## src/rtl/serial_subtractor_pkg.sv

```systemverilog
`default_nettype none
// +----------------------------------------------------------------------+
// | Module   : sub_pkg                                                   |
// | Brief    : State encoding and helpers for the bit-serial subtractor  |
// | Revision : 1.0                                                       |
// +----------------------------------------------------------------------+
package sub_pkg;

  localparam logic [1:0] IDLE = 2'b00;
  localparam logic [1:0] RUN  = 2'b01;
  localparam logic [1:0] DONE = 2'b10;

  // busy covers the whole interval from acceptance to the done pulse
  function automatic logic busy_state(input logic [1:0] s);
    return (s == RUN) || (s == DONE);
  endfunction

endpackage
`default_nettype wire

```

## src/rtl/serial_subtractor_half_subtractor.sv

```systemverilog
`default_nettype none
// +----------------------------------------------------------------------+
// | Module   : half_subtractor                                           |
// | Brief    : One-bit half subtractor, d = x - y with borrow-out        |
// | Revision : 1.0                                                       |
// +----------------------------------------------------------------------+
module half_subtractor (
  input  logic x,
  input  logic y,
  output logic d,
  output logic bo
);

  assign d  = x ^ y;
  assign bo = ~x & y;

endmodule
`default_nettype wire

```

## src/rtl/serial_subtractor.sv

```systemverilog
`default_nettype none
// +----------------------------------------------------------------------+
// | Module   : serial_subtractor                                         |
// | Brief    : Bit-serial unsigned subtractor, LSB first, start/done     |
// | Revision : 1.0                                                       |
// +----------------------------------------------------------------------+
module serial_subtractor
  import sub_pkg::*;
#(
  parameter int WIDTH = 8
) (
  input  logic             clk,
  input  logic             rst_n,
  input  logic             start,
  input  logic [WIDTH-1:0] a,
  input  logic [WIDTH-1:0] b,
  output logic             busy,
  output logic             done,
  output logic [WIDTH-1:0] d,
  output logic             bout
);

  localparam int                 c_cnt_w    = $clog2(WIDTH + 1);
  localparam logic [c_cnt_w-1:0] c_cnt_last = c_cnt_w'(WIDTH - 1);
  localparam logic [c_cnt_w-1:0] c_cnt_one  = c_cnt_w'(1);

  logic [1:0]         r_state;
  logic [1:0]         w_state_next;
  logic [WIDTH-1:0]   r_a;
  logic [WIDTH-1:0]   r_b;
  logic [WIDTH-1:0]   r_res;
  logic [WIDTH-1:0]   r_d;
  logic [c_cnt_w-1:0] r_cnt;
  logic               r_borrow;
  logic               r_bout;
  logic               r_busy;
  logic               r_done;

  logic             w_d0;
  logic             w_bo0;
  logic             w_diff;
  logic             w_bo1;
  logic             w_bnext;
  logic             w_last;
  logic [WIDTH-1:0] w_res_next;

  // Full-subtract cell: x - y first, then subtract the carried borrow
  half_subtractor u_hs0 (
    .x  (r_a[0]),
    .y  (r_b[0]),
    .d  (w_d0),
    .bo (w_bo0)
  );

  half_subtractor u_hs1 (
    .x  (w_d0),
    .y  (r_borrow),
    .d  (w_diff),
    .bo (w_bo1)
  );

  assign w_bnext    = w_bo0 | w_bo1;
  assign w_last     = (r_cnt == c_cnt_last);
  assign w_res_next = {w_diff, r_res[WIDTH-1:1]};

  always_comb begin
    w_state_next = IDLE;
    case (r_state)
      IDLE:    w_state_next = start ? RUN : IDLE;
      RUN:     w_state_next = w_last ? DONE : RUN;
      DONE:    w_state_next = IDLE;
      default: w_state_next = IDLE;
    endcase
  end

  always_ff @(posedge clk or negedge rst_n) begin
    if (!rst_n) begin
      r_state  <= IDLE;
      r_a      <= '0;
      r_b      <= '0;
      r_res    <= '0;
      r_d      <= '0;
      r_cnt    <= '0;
      r_borrow <= 1'b0;
      r_bout   <= 1'b0;
      r_busy   <= 1'b0;
      r_done   <= 1'b0;
    end else begin
      r_state <= w_state_next;
      r_busy  <= busy_state(w_state_next);
      r_done  <= (w_state_next == DONE);
      case (r_state)
        IDLE: begin
          if (start) begin
            r_a      <= a;
            r_b      <= b;
            r_res    <= '0;
            r_borrow <= 1'b0;
            r_cnt    <= '0;
          end
        end
        RUN: begin
          r_a      <= r_a >> 1;
          r_b      <= r_b >> 1;
          r_res    <= w_res_next;
          r_borrow <= w_bnext;
          r_cnt    <= r_cnt + c_cnt_one;
          // Only the completed word is published; partial shifts stay internal
          if (w_last) begin
            r_d    <= w_res_next;
            r_bout <= w_bnext;
          end
        end
        default: begin
        end
      endcase
    end
  end

  assign busy = r_busy;
  assign done = r_done;
  assign d    = r_d;
  assign bout = r_bout;

endmodule
`default_nettype wire

```

## config.mk

```make
export PLATFORM = asap7
export DESIGN_NAME = serial_subtractor
export DESIGN_NICKNAME = d
export VERILOG_FILES = /design/src/rtl/serial_subtractor_pkg.sv /design/src/rtl/serial_subtractor_half_subtractor.sv /design/src/rtl/serial_subtractor.sv
export SDC_FILE = /design/constraint.sdc
export NUM_CORES = 1
export LEC_CHECK = 0
export ABC_CLOCK_PERIOD_IN_PS = 353
export BUFFER_PORTS_ARGS = -buffer_cell BUFx2_ASAP7_75t_R
export CAP_MARGIN = 40
export CORE_ASPECT_RATIO = 0.5
export CORE_UTILIZATION = 55
export CORNER = BC
export CTS_CLUSTER_SIZE = 10
export DETAILED_ROUTE_END_ITERATION = 16
export HOLD_SLACK_MARGIN = 6.0
export PLACE_DENSITY = 0.8
export SYNTH_ARGS = -nofsm -noshare
export SYNTH_HDL_FRONTEND = slang
export SYNTH_HIERARCHICAL = 1
export SYNTH_MINIMUM_KEEP_SIZE = 0
export SYNTH_SLANG_ARGS = --single-unit
```

## constraint.sdc

```tcl
# times in ps, capacitances in fF
create_clock -name clk -period 353 [get_ports clk]
set_input_delay 70.6 -clock clk [delete_from_list [all_inputs] [get_ports clk]]
set_output_delay 70.6 -clock clk [all_outputs]
set_load 3 [all_outputs]
```

After elaboration in Yosys (flattened, before gate mapping)
Cells that the tools add are included.
{"block": "totals", "reg_bits": 42, "input_bits": 19, "out_inout_bits": 11, "word_cells": 41}
{"block": "classes", "n_addsub": 1, "n_eq_ne": 5, "mux": 13, "bitwise": 7, "n_reduce_logical": 5}
{"operator": "$pmux W8 S2", "n": 3}
{"operator": "$mux W8", "n": 3}
{"operator": "$pmux W4 S2", "n": 1}
{"operator": "$add A4 B1 Y4 const B", "n": 1}
{"operator": "$eq A2 B1 Y1 const B", "n": 2}
{"operator": "$eq A4 B3 Y1 const B", "n": 1}
{"operator": "$mux W4", "n": 1}
{"operator": "$pmux W2 S2", "n": 1}
{"operator": "$reduce_and A2 Y1", "n": 2}
{"operator": "$and A1 B1 Y1", "n": 2}
{"operator": "$eq A2 B2 Y1 const B", "n": 1}
{"operator": "$logic_not A2 Y1", "n": 1}
{"operator": "$mux W1", "n": 2}
{"operator": "$mux W2", "n": 1}
{"operator": "$ne A2 B2 Y1 const B", "n": 1}
{"operator": "$not A1 Y1", "n": 2}
{"operator": "$pmux W1 S2", "n": 1}
{"operator": "$reduce_bool A2 Y1", "n": 1}
{"operator": "$xor A1 B1 Y1", "n": 2}
{"operator": "$logic_or A1 B1 Y1", "n": 1}
{"operator": "$or A1 B1 Y1", "n": 1}

Depth between registers and ports, before layout
Gate-level depths: netlist of the first run.
{"block": "depth", "word_depth": 5, "depth_mapped": 7, "ltp_nobuf": 6}

Cells and area by module
The synthesis of the first run kept the hierarchy.
{"module": "serial_subtractor", "instances": 1, "cells_each": 177, "area_each_um2": 27.658, "seq_area_each_um2": 15.163}
{"module": "half_subtractor", "instances": 2, "cells_each": 3, "area_each_um2": 0.364, "seq_area_each_um2": 0.000}

Worst setup path after synthesis of the first run
Ideal clock, no wire load.
{"block": "synth_path", "path_type": "input to register", "startpoint": "input port start", "endpoint": "register r_a[5]", "setup_ps": 15.2, "t_arrival_ps": 171.7, "t_required_ps": 337.8, "path_slack_ps": 166.1, "path_stages": 6, "path_buffers": 1, "path_cell_list": "INVx1 > AO21x2 > INVx4 > BUFx12f > OA211x2 > AOI21x1"}
{"block": "synth_via", "elab_chain_cells": 2}
{"item": "from (decl)", "line": "serial_subtractor.sv:14", "text": "input logic start,"}
{"item": "$ne A2 B2 Y1 (no source line)"}
{"item": "$reduce_and A2 Y1 (no source line)"}
{"item": "to (signal assigned)", "line": "serial_subtractor.sv:103", "text": "r_a <= r_a >> 1;"}
{"item": "to (decl)", "line": "serial_subtractor.sv:29", "text": "logic [WIDTH-1:0] r_a;"}
No other way between the ends.
A chain may end at the register's enable or synchronous reset.

Final worst setup path of the first run
{"block": "layout_path", "startpoint": "register r_done (netlist: done)", "endpoint": "output port done"}
{"item": "from (decl)", "line": "serial_subtractor.sv:37", "text": "logic r_done;"}
{"item": "from (signal assigned)", "line": "serial_subtractor.sv:91", "text": "r_done <= (w_state_next == DONE);"}
{"item": "to (decl)", "line": "serial_subtractor.sv:18", "text": "output logic done,"}
No word-level cell between the ends.

==> results of run 1 <==
power by group:
group          leakage [nW]  switching, mW  total [mW]  internal [mW]
Combinational          8.61          0.204       0.407          0.203
Sequential             4.58         0.0591       0.337          0.278
Clock                 0.500         0.0596      0.0954         0.0358
Total                  13.7          0.323       0.839          0.516
flip-flops by register name (all words and copies together), names as in the netlist:
signal	count
d	8
r_a	8
r_b	8
r_res	7
r_cnt	4
bout	1
busy	1
done	1
r_borrow	1
r_state	1
through the flow:
step | util | hold WS, ps
after floorplan | - | 37.4
after global placement | 0.660 | 38.2
after detailed placement | 0.660 | 39.1
after CTS | 0.675 | 39.0
after global routing | 0.675 | 40.7
final | 0.675 | 38.9
kinds of logic after synthesis:
| logic type | Yosys count | synth area share |
|---|---|---|
| compound gates | 62 | 0.255 |
| other cells | 1 | 0.00154 |
| simple gates | 30 | 0.0971 |
| flops | 40 | 0.534 |
| xor+xnor | 2 | 0.0123 |
| buf+inv | 48 | 0.100 |
layer usage:
metal	vias up	routed length, um
M4	18	62
M3	130	221
M5	0	12
M7	-	0
M2	1018	165
M1	703	-
M6	0	0
cell usage in the layout, fill, tap and decap left out:
master	instances
AND2x2_ASAP7_75t_R	10
AND2x4_ASAP7_75t_R	2
AND3x1_ASAP7_75t_R	2
AO21x1_ASAP7_75t_R	11
AO21x2_ASAP7_75t_R	1
AO22x1_ASAP7_75t_R	12
AO32x1_ASAP7_75t_R	2
AOI21x1_ASAP7_75t_R	16
BUFx2_ASAP7_75t_R	34
BUFx3_ASAP7_75t_R	1
BUFx8_ASAP7_75t_R	1
DFFASRHQNx1_ASAP7_75t_R	40
INVx1_ASAP7_75t_R	36
INVx2_ASAP7_75t_R	1
INVx4_ASAP7_75t_R	4
INVx5_ASAP7_75t_R	1
NAND2x1_ASAP7_75t_R	2
OA211x2_ASAP7_75t_R	10
OA21x2_ASAP7_75t_R	3
OAI22x1_ASAP7_75t_R	7
OR3x1_ASAP7_75t_R	13
OR4x1_ASAP7_75t_R	1
TIEHIx1_ASAP7_75t_R	40
XOR2x1_ASAP7_75t_R	2
worst min-delay path by stage:
stage / startpoint / to / slack (ps) / depth (start not counted)
floorplan: r_res[7] / r_res[6] / 37 / 1
global placement: r_res[7] / r_res[6] / 38 / 1
detailed placement: r_res[7] / r_res[6] / 39 / 1
CTS: r_res[7] / r_res[6] / 39 / 1
global route: r_a[6] / r_a[6] / 41 / 1
finish: r_res[7] / r_res[6] / 39 / 1
critical path: stages, from the launching register on:
cell and delay, ps:
DFFASRHQNx1_ASAP7_75t_R 72, INVx5_ASAP7_75t_R 22, BUFx2_ASAP7_75t_R 22
final cells by class:
| class | instances | area [um^2] | share of cell area |
|---|---|---|---|
| Multi-Input combinational cell | 94 | 10.3 | 0.312 |
| Clock buffer | 6 | 0.539 | 0.0163 |
| Tie cell | 40 | 1.75 | 0.0528 |
| Timing Repair Buffer | 30 | 2.20 | 0.0665 |
| Inverter | 40 | 1.91 | 0.0577 |
| Clock inverter | 2 | 0.175 | 0.00528 |
| Sequential cell | 40 | 15.2 | 0.458 |
| Tap cell | 36 | 1.05 | 0.0317 |
==> qor.json, run 1 <==
{
  "clock_tree": {
    "setup_buffers_after_cts": 0,
    "postCtsResizedCells": 0,
    "clkLatencyLatePin_ps": 40,
    "cts_max_level": 2,
    "clock_path_buffers": 2,
    "cts.reportedPaths.clkPinSlew_ps": 28,
    "cts_hold_buffers": 0,
    "cts-buffers-inserted": 5,
    "clockRootBuffer": "BUFx2_ASAP7_75t_R",
    "clock_tree_from_tritoncts": "done",
    "cts.sink_count": 40
  },
  "timing": {
    "final_min_period_over_clock_period": 0.654,
    "timing.final.setup_violations": 0,
    "report.final.hold_viol_count": 0,
    "worst-slew-pin-transition_ps": 141,
    "timing.final.max_slew_violations": 0,
    "finalWorstSetupSlack_ps": 122,
    "fin_skew_ps": 3.81,
    "grt_setup_unrepaired": "no",
    "slew-limit-headroom": 0.561,
    "period_needed_ps": 231,
    "clock.fmax_mhz": 4330,
    "fin_setup_tns_ps": 0
  },
  "synthesis": {
    "ys_seq_area_frac": 0.534,
    "synth.most_common_cell": "DFFASRHQNx1_ASAP7_75t_R",
    "yosys.area.top_type": "DFFASRHQNx1_ASAP7_75t_R",
    "postSynthRegisterBits": 40,
    "netlist_area_um2": 28.4,
    "netlist_instances": 183,
    "synth-warning-count": 34,
    "synth_top_area_frac": 0.534,
    "synth_cell_types": 25,
    "share_of_synthesized_registers_carrying_an_async_set_or_reset": 1.00,
    "cell_types_with_the_highest_counts_after_synthesis": "DFFASRHQNx1_ASAP7_75t_R (40), INVx1_ASAP7_75t_R (36), AOI21x1_ASAP7_75t_R (16)",
    "yosys_most_used_dff": "DFFASRHQNx1_ASAP7_75t_R",
    "syn-mean-instance-area_um2": 0.155,
    "yosys-top-cells-area": "DFFASRHQNx1_ASAP7_75t_R (53%), AOI21x1_ASAP7_75t_R (6.6%), AO22x1_ASAP7_75t_R (5.5%)"
  },
  "pwr": {
    "power.static_leakage_nw": 13.7,
    "peakVddDrop_mv": 8.42,
    "total_power_per_unit_cell_area_nw_per_um2": 25300,
    "fin_total_pwr_uw": 839
  },
  "finish": {
    "antenna_cells": 0,
    "layout_cell_area_excl_fill_um2": 33.1,
    "layoutNonFillerInstCount": 288,
    "share_of_cells_above_drive_strength_1": 0.270,
    "area_growth_syn_to_layout_pct": 16.7,
    "num-nets-final": 270,
    "fillCellCount": 261
  },
  "critical_path": {
    "worstPathRequired_ps": 282,
    "critPathLaunch": "done",
    "arrival_ps": 160,
    "cp_max_fo": 18,
    "endpoint_kind": "primary output",
    "worst_r2r_startpoint": "done",
    "timing.setup.critical_path_class": "flip-flop to primary output",
    "worst-r2r-cell-count": 5,
    "timing.critical_path.to": "done",
    "ff2ff_setup_slack_ps": 122,
    "worstReg2RegEnd": "r_a[0]",
    "startpoint_type_of_the_worst_setup_path": "flip-flop"
  },
  "placement": {
    "port_buffers": 29,
    "placed_cells": 280,
    "pre_cts_ws_ps": 121,
    "detailed_place.area_um2": 32.4,
    "detailed_place_hpwl_um": 321,
    "place_congestion": 0.555
  },
  "detailed_routing": {
    "route.vias.total": 1869,
    "vias_per_cell": 6.49,
    "detail_route.drc_violations": 0,
    "dr.pass1.iters": 4,
    "detail_route.iter0.violations": 60,
    "wl_per_cell_um": 1.60,
    "final_antenna_net_count": 0,
    "drt-total-wl_um": 462
  },
  "global_route": {
    "global_route.usage.m3": 0.136,
    "grt_overflow": 0,
    "global_route.peak_usage_layer": "M2",
    "first_pass_grt_wire_length_um": 772,
    "number_of_global_route_vias_before_repair": 1721,
    "m2_usage": 0.158,
    "grtUsageTotal": 0.0698,
    "maximum_number_of_pins_on_one_net_before_global_route_repair": 41,
    "use_m4": 0.0304
  },
  "floorplanning": {
    "die_height_um": 7.08,
    "row_count": 18,
    "fp.dieArea_um2": 86.1,
    "placeableCoreArea_um2": 49.1,
    "floorplan_die_width_um": 12.2,
    "starting_utilization_of_the_core_area": 0.578,
    "io-pin-count": 30
  },
  "job": {
    "cap_violations": 0
  },
  "run_status": {
    "run_status": "complete, no violations"
  },
  "worst_hold_path": {
    "min_path_type": "flip-flop to flip-flop"
  }
}
Note: power is estimated with default switching activity, not from simulation.
==> inputs of run 2 (changes only) <==
--- a/config.mk
+++ b/config.mk
@@ -5,16 +5,17 @@
 export SDC_FILE = /design/constraint.sdc
 export NUM_CORES = 1
 export LEC_CHECK = 0
-export ABC_CLOCK_PERIOD_IN_PS = 353
+export ABC_AREA = 1
+export ABC_CLOCK_PERIOD_IN_PS = 207
 export BUFFER_PORTS_ARGS = -buffer_cell BUFx2_ASAP7_75t_R
 export CAP_MARGIN = 40
 export CORE_ASPECT_RATIO = 0.5
-export CORE_UTILIZATION = 55
+export CORE_UTILIZATION = 52
 export CORNER = BC
 export CTS_CLUSTER_SIZE = 10
 export DETAILED_ROUTE_END_ITERATION = 16
 export HOLD_SLACK_MARGIN = 6.0
-export PLACE_DENSITY = 0.8
+export PLACE_DENSITY = 0.79
 export SYNTH_ARGS = -nofsm -noshare
 export SYNTH_HDL_FRONTEND = slang
 export SYNTH_HIERARCHICAL = 1
==> constraint.sdc (replaced) <==
# times in ps, capacitances in fF
create_clock -name clk -period 207 [get_ports clk]
set_input_delay 41.4 -clock clk [delete_from_list [all_inputs] [get_ports clk]]
set_output_delay 41.4 -clock clk [all_outputs]
set_load 3 [all_outputs]
==> run 2 against run 1 <==
Register-to-register slack got worse by 81 ps; wire length grew 2.6%; total power is 91% higher; area after synthesis increased by 9.7%; clock power is 100% higher; critical path type unchanged; largest power group unchanged.
==> qor.json, run 2 <==
{
  "run_status": {
    "run_status": "complete, no violations"
  },
  "timing": {
    "slew-limit-headroom": 0.588,
    "clock.fmax_mhz": 5770,
    "final_min_period_over_clock_period": 0.837,
    "worst-slew-pin-transition_ps": 132,
    "timing.final.setup_violations": 0,
    "timing.final.max_slew_violations": 0,
    "report.final.hold_viol_count": 0,
    "fin_setup_tns_ps": 0,
    "fin_skew_ps": 1.88,
    "grt_setup_unrepaired": "no",
    "period_needed_ps": 173
  },
  "global_route": {
    "grt_overflow": 0,
    "maximum_number_of_pins_on_one_net_before_global_route_repair": 41,
    "first_pass_grt_wire_length_um": 803,
    "grtUsageTotal": 0.0640,
    "number_of_global_route_vias_before_repair": 1845
  },
  "worst_hold_path": {
    "min_path_type": "input port to flip-flop"
  },
  "synthesis": {
    "synth_cell_types": 26,
    "postSynthRegisterBits": 40,
    "synth.most_common_cell": "DFFASRHQNx1_ASAP7_75t_R",
    "netlist_instances": 204,
    "yosys-top-cells-area": "DFFASRHQNx1_ASAP7_75t_R (49%), AOI21x1_ASAP7_75t_R (8.6%), NAND2x1_ASAP7_75t_R (7.3%)",
    "netlist_area_um2": 31.1,
    "synth_top_area_frac": 0.487,
    "synth-warning-count": 34,
    "share_of_synthesized_registers_carrying_an_async_set_or_reset": 1.00,
    "cell_types_with_the_highest_counts_after_synthesis": "DFFASRHQNx1_ASAP7_75t_R (40), INVx1_ASAP7_75t_R (33), NAND2x1_ASAP7_75t_R (26)",
    "yosys_most_used_dff": "DFFASRHQNx1_ASAP7_75t_R",
    "syn-mean-instance-area_um2": 0.153,
    "yosys.area.top_type": "DFFASRHQNx1_ASAP7_75t_R",
    "ys_seq_area_frac": 0.487
  },
  "floorplanning": {
    "die_height_um": 7.47,
    "floorplan_die_width_um": 12.9,
    "row_count": 19,
    "placeableCoreArea_um2": 56.0,
    "starting_utilization_of_the_core_area": 0.557,
    "fp.dieArea_um2": 96.7,
    "io-pin-count": 30
  },
  "finish": {
    "mostFrequentLayoutCells": "DFFASRHQNx1_ASAP7_75t_R (40), TIEHIx1_ASAP7_75t_R (40), INVx1_ASAP7_75t_R (33)",
    "layout.core_utilization": 0.647,
    "antenna_cells": 0,
    "area_growth_syn_to_layout_pct": 16.2,
    "fillCellCount": 299,
    "share_of_cells_above_drive_strength_1": 0.252,
    "num-nets-final": 293
  },
  "clock_tree": {
    "cts.reportedPaths.clkPinSlew_ps": 17,
    "postCtsResizedCells": 0,
    "cts.sink_count": 40,
    "cts_max_level": 2,
    "setup_buffers_after_cts": 0,
    "clkLatencyLatePin_ps": 42,
    "clock_tree_from_tritoncts": "done",
    "cts_hold_buffers": 0,
    "cts-buffers-inserted": 5,
    "clockRootBuffer": "BUFx4_ASAP7_75t_R",
    "clock_path_buffers": 2
  },
  "placement": {
    "place_congestion": 0.494,
    "detailed_place_hpwl_um": 342,
    "port_buffers": 29
  },
  "critical_path": {
    "endpoint_kind": "primary output",
    "startpoint_type_of_the_worst_setup_path": "flip-flop",
    "crit_family": "flip-flops",
    "critical-path-slowest-cell": "DFFASRHQNx1_ASAP7_75t_R",
    "arrival_ps": 132,
    "cp_max_fo": 4,
    "path_buf_inv": 2,
    "timing.setup.critical_path_class": "flip-flop to primary output",
    "crit_path_max_incr_delay_ps": 57,
    "cp_cell_sequence": "INVx1 -> BUFx2",
    "worstPathRequired_ps": 166
  },
  "detailed_routing": {
    "final_antenna_net_count": 0,
    "dr_wl_m4_um": 43,
    "detail_route.drc_violations": 0,
    "detail_route.wirelength.m2_um": 183,
    "vias_per_cell": 5.96,
    "route.m3.wl_um": 230,
    "route.vias.total": 1861,
    "drt-total-wl_um": 474,
    "dr.pass1.iters": 3,
    "detail_route.iter0.violations": 119,
    "wl_per_cell_um": 1.52
  },
  "job": {
    "cap_violations": 0
  },
  "pwr": {
    "power.static_leakage_nw": 16.7,
    "total_power_per_unit_cell_area_nw_per_um2": 44300,
    "peakVddDrop_mv": 19.5,
    "fin_total_pwr_mw": 1.60
  }
}
[run 2: path summary, 6_finish.rpt]
| check | from | to | slack (ps) | cells past startpoint |
|---|---|---|---|---|
| worst max-delay path | done | done | 34 | 2 |
| worst min-delay path | a[7] | r_a[7] | 10 | 2 |
| worst max register to register | r_state[0] | r_a[3] | 42 | 5 |
| worst min register to register | r_cnt[3] | r_cnt[3] | 43 | 1 |
| max in group asynchronous | rst_n | r_cnt[2] | 157 | 1 |
| min in group asynchronous | rst_n | r_a[6] | 21 | 1 |
[run 2: cell families after synthesis]
kind of cell           after synthesis  synth area share
AND/OR/NAND/NOR                     68             0.227
XOR/XNOR                             3            0.0164
flip-flops                          40             0.487
AO/OA/AOI/OAI                       47             0.180
other                                1           0.00140
buffers and inverters               45            0.0885
[run 2: metal layers]
layer  GRT usage  part of all wire
M2         0.145              0.39
M3         0.124              0.49
M4        0.0270             0.091
M5        0.0198             0.034
M6             0                 0
M7             0                 0
[run 2: stage by stage]
step	setup slack (ps)	hold slack (ps)	cell area, um^2	std cells
after detailed placement	48.4	42.5	35.3	305
after floorplan	66.5	24.5	32.8	243
final	33.8	9.59	36.2	312
after global placement	50.9	41.7	35.3	305
after global routing	28.5	9.27	36.2	312
after CTS	33.2	9.54	36.2	312
[run 2: final cells by class]
class | instances | area [um^2] | area share
Clock buffer | 7 | 0.860 | 0.0238
Inverter | 36 | 1.66 | 0.0459
Multi-Input combinational cell | 118 | 13.2 | 0.364
Sequential cell | 40 | 15.2 | 0.419
Tap cell | 38 | 1.11 | 0.0306
Tie cell | 40 | 1.75 | 0.0483
Timing Repair Buffer | 33 | 2.46 | 0.0681
[run 2: power by group]
part           switching [mW]  internal (mW)  leakage, nW
registers              0.0669          0.468         4.49
logic                   0.532          0.341         11.5
clock network          0.0927          0.101        0.685
total                   0.692          0.911         16.7
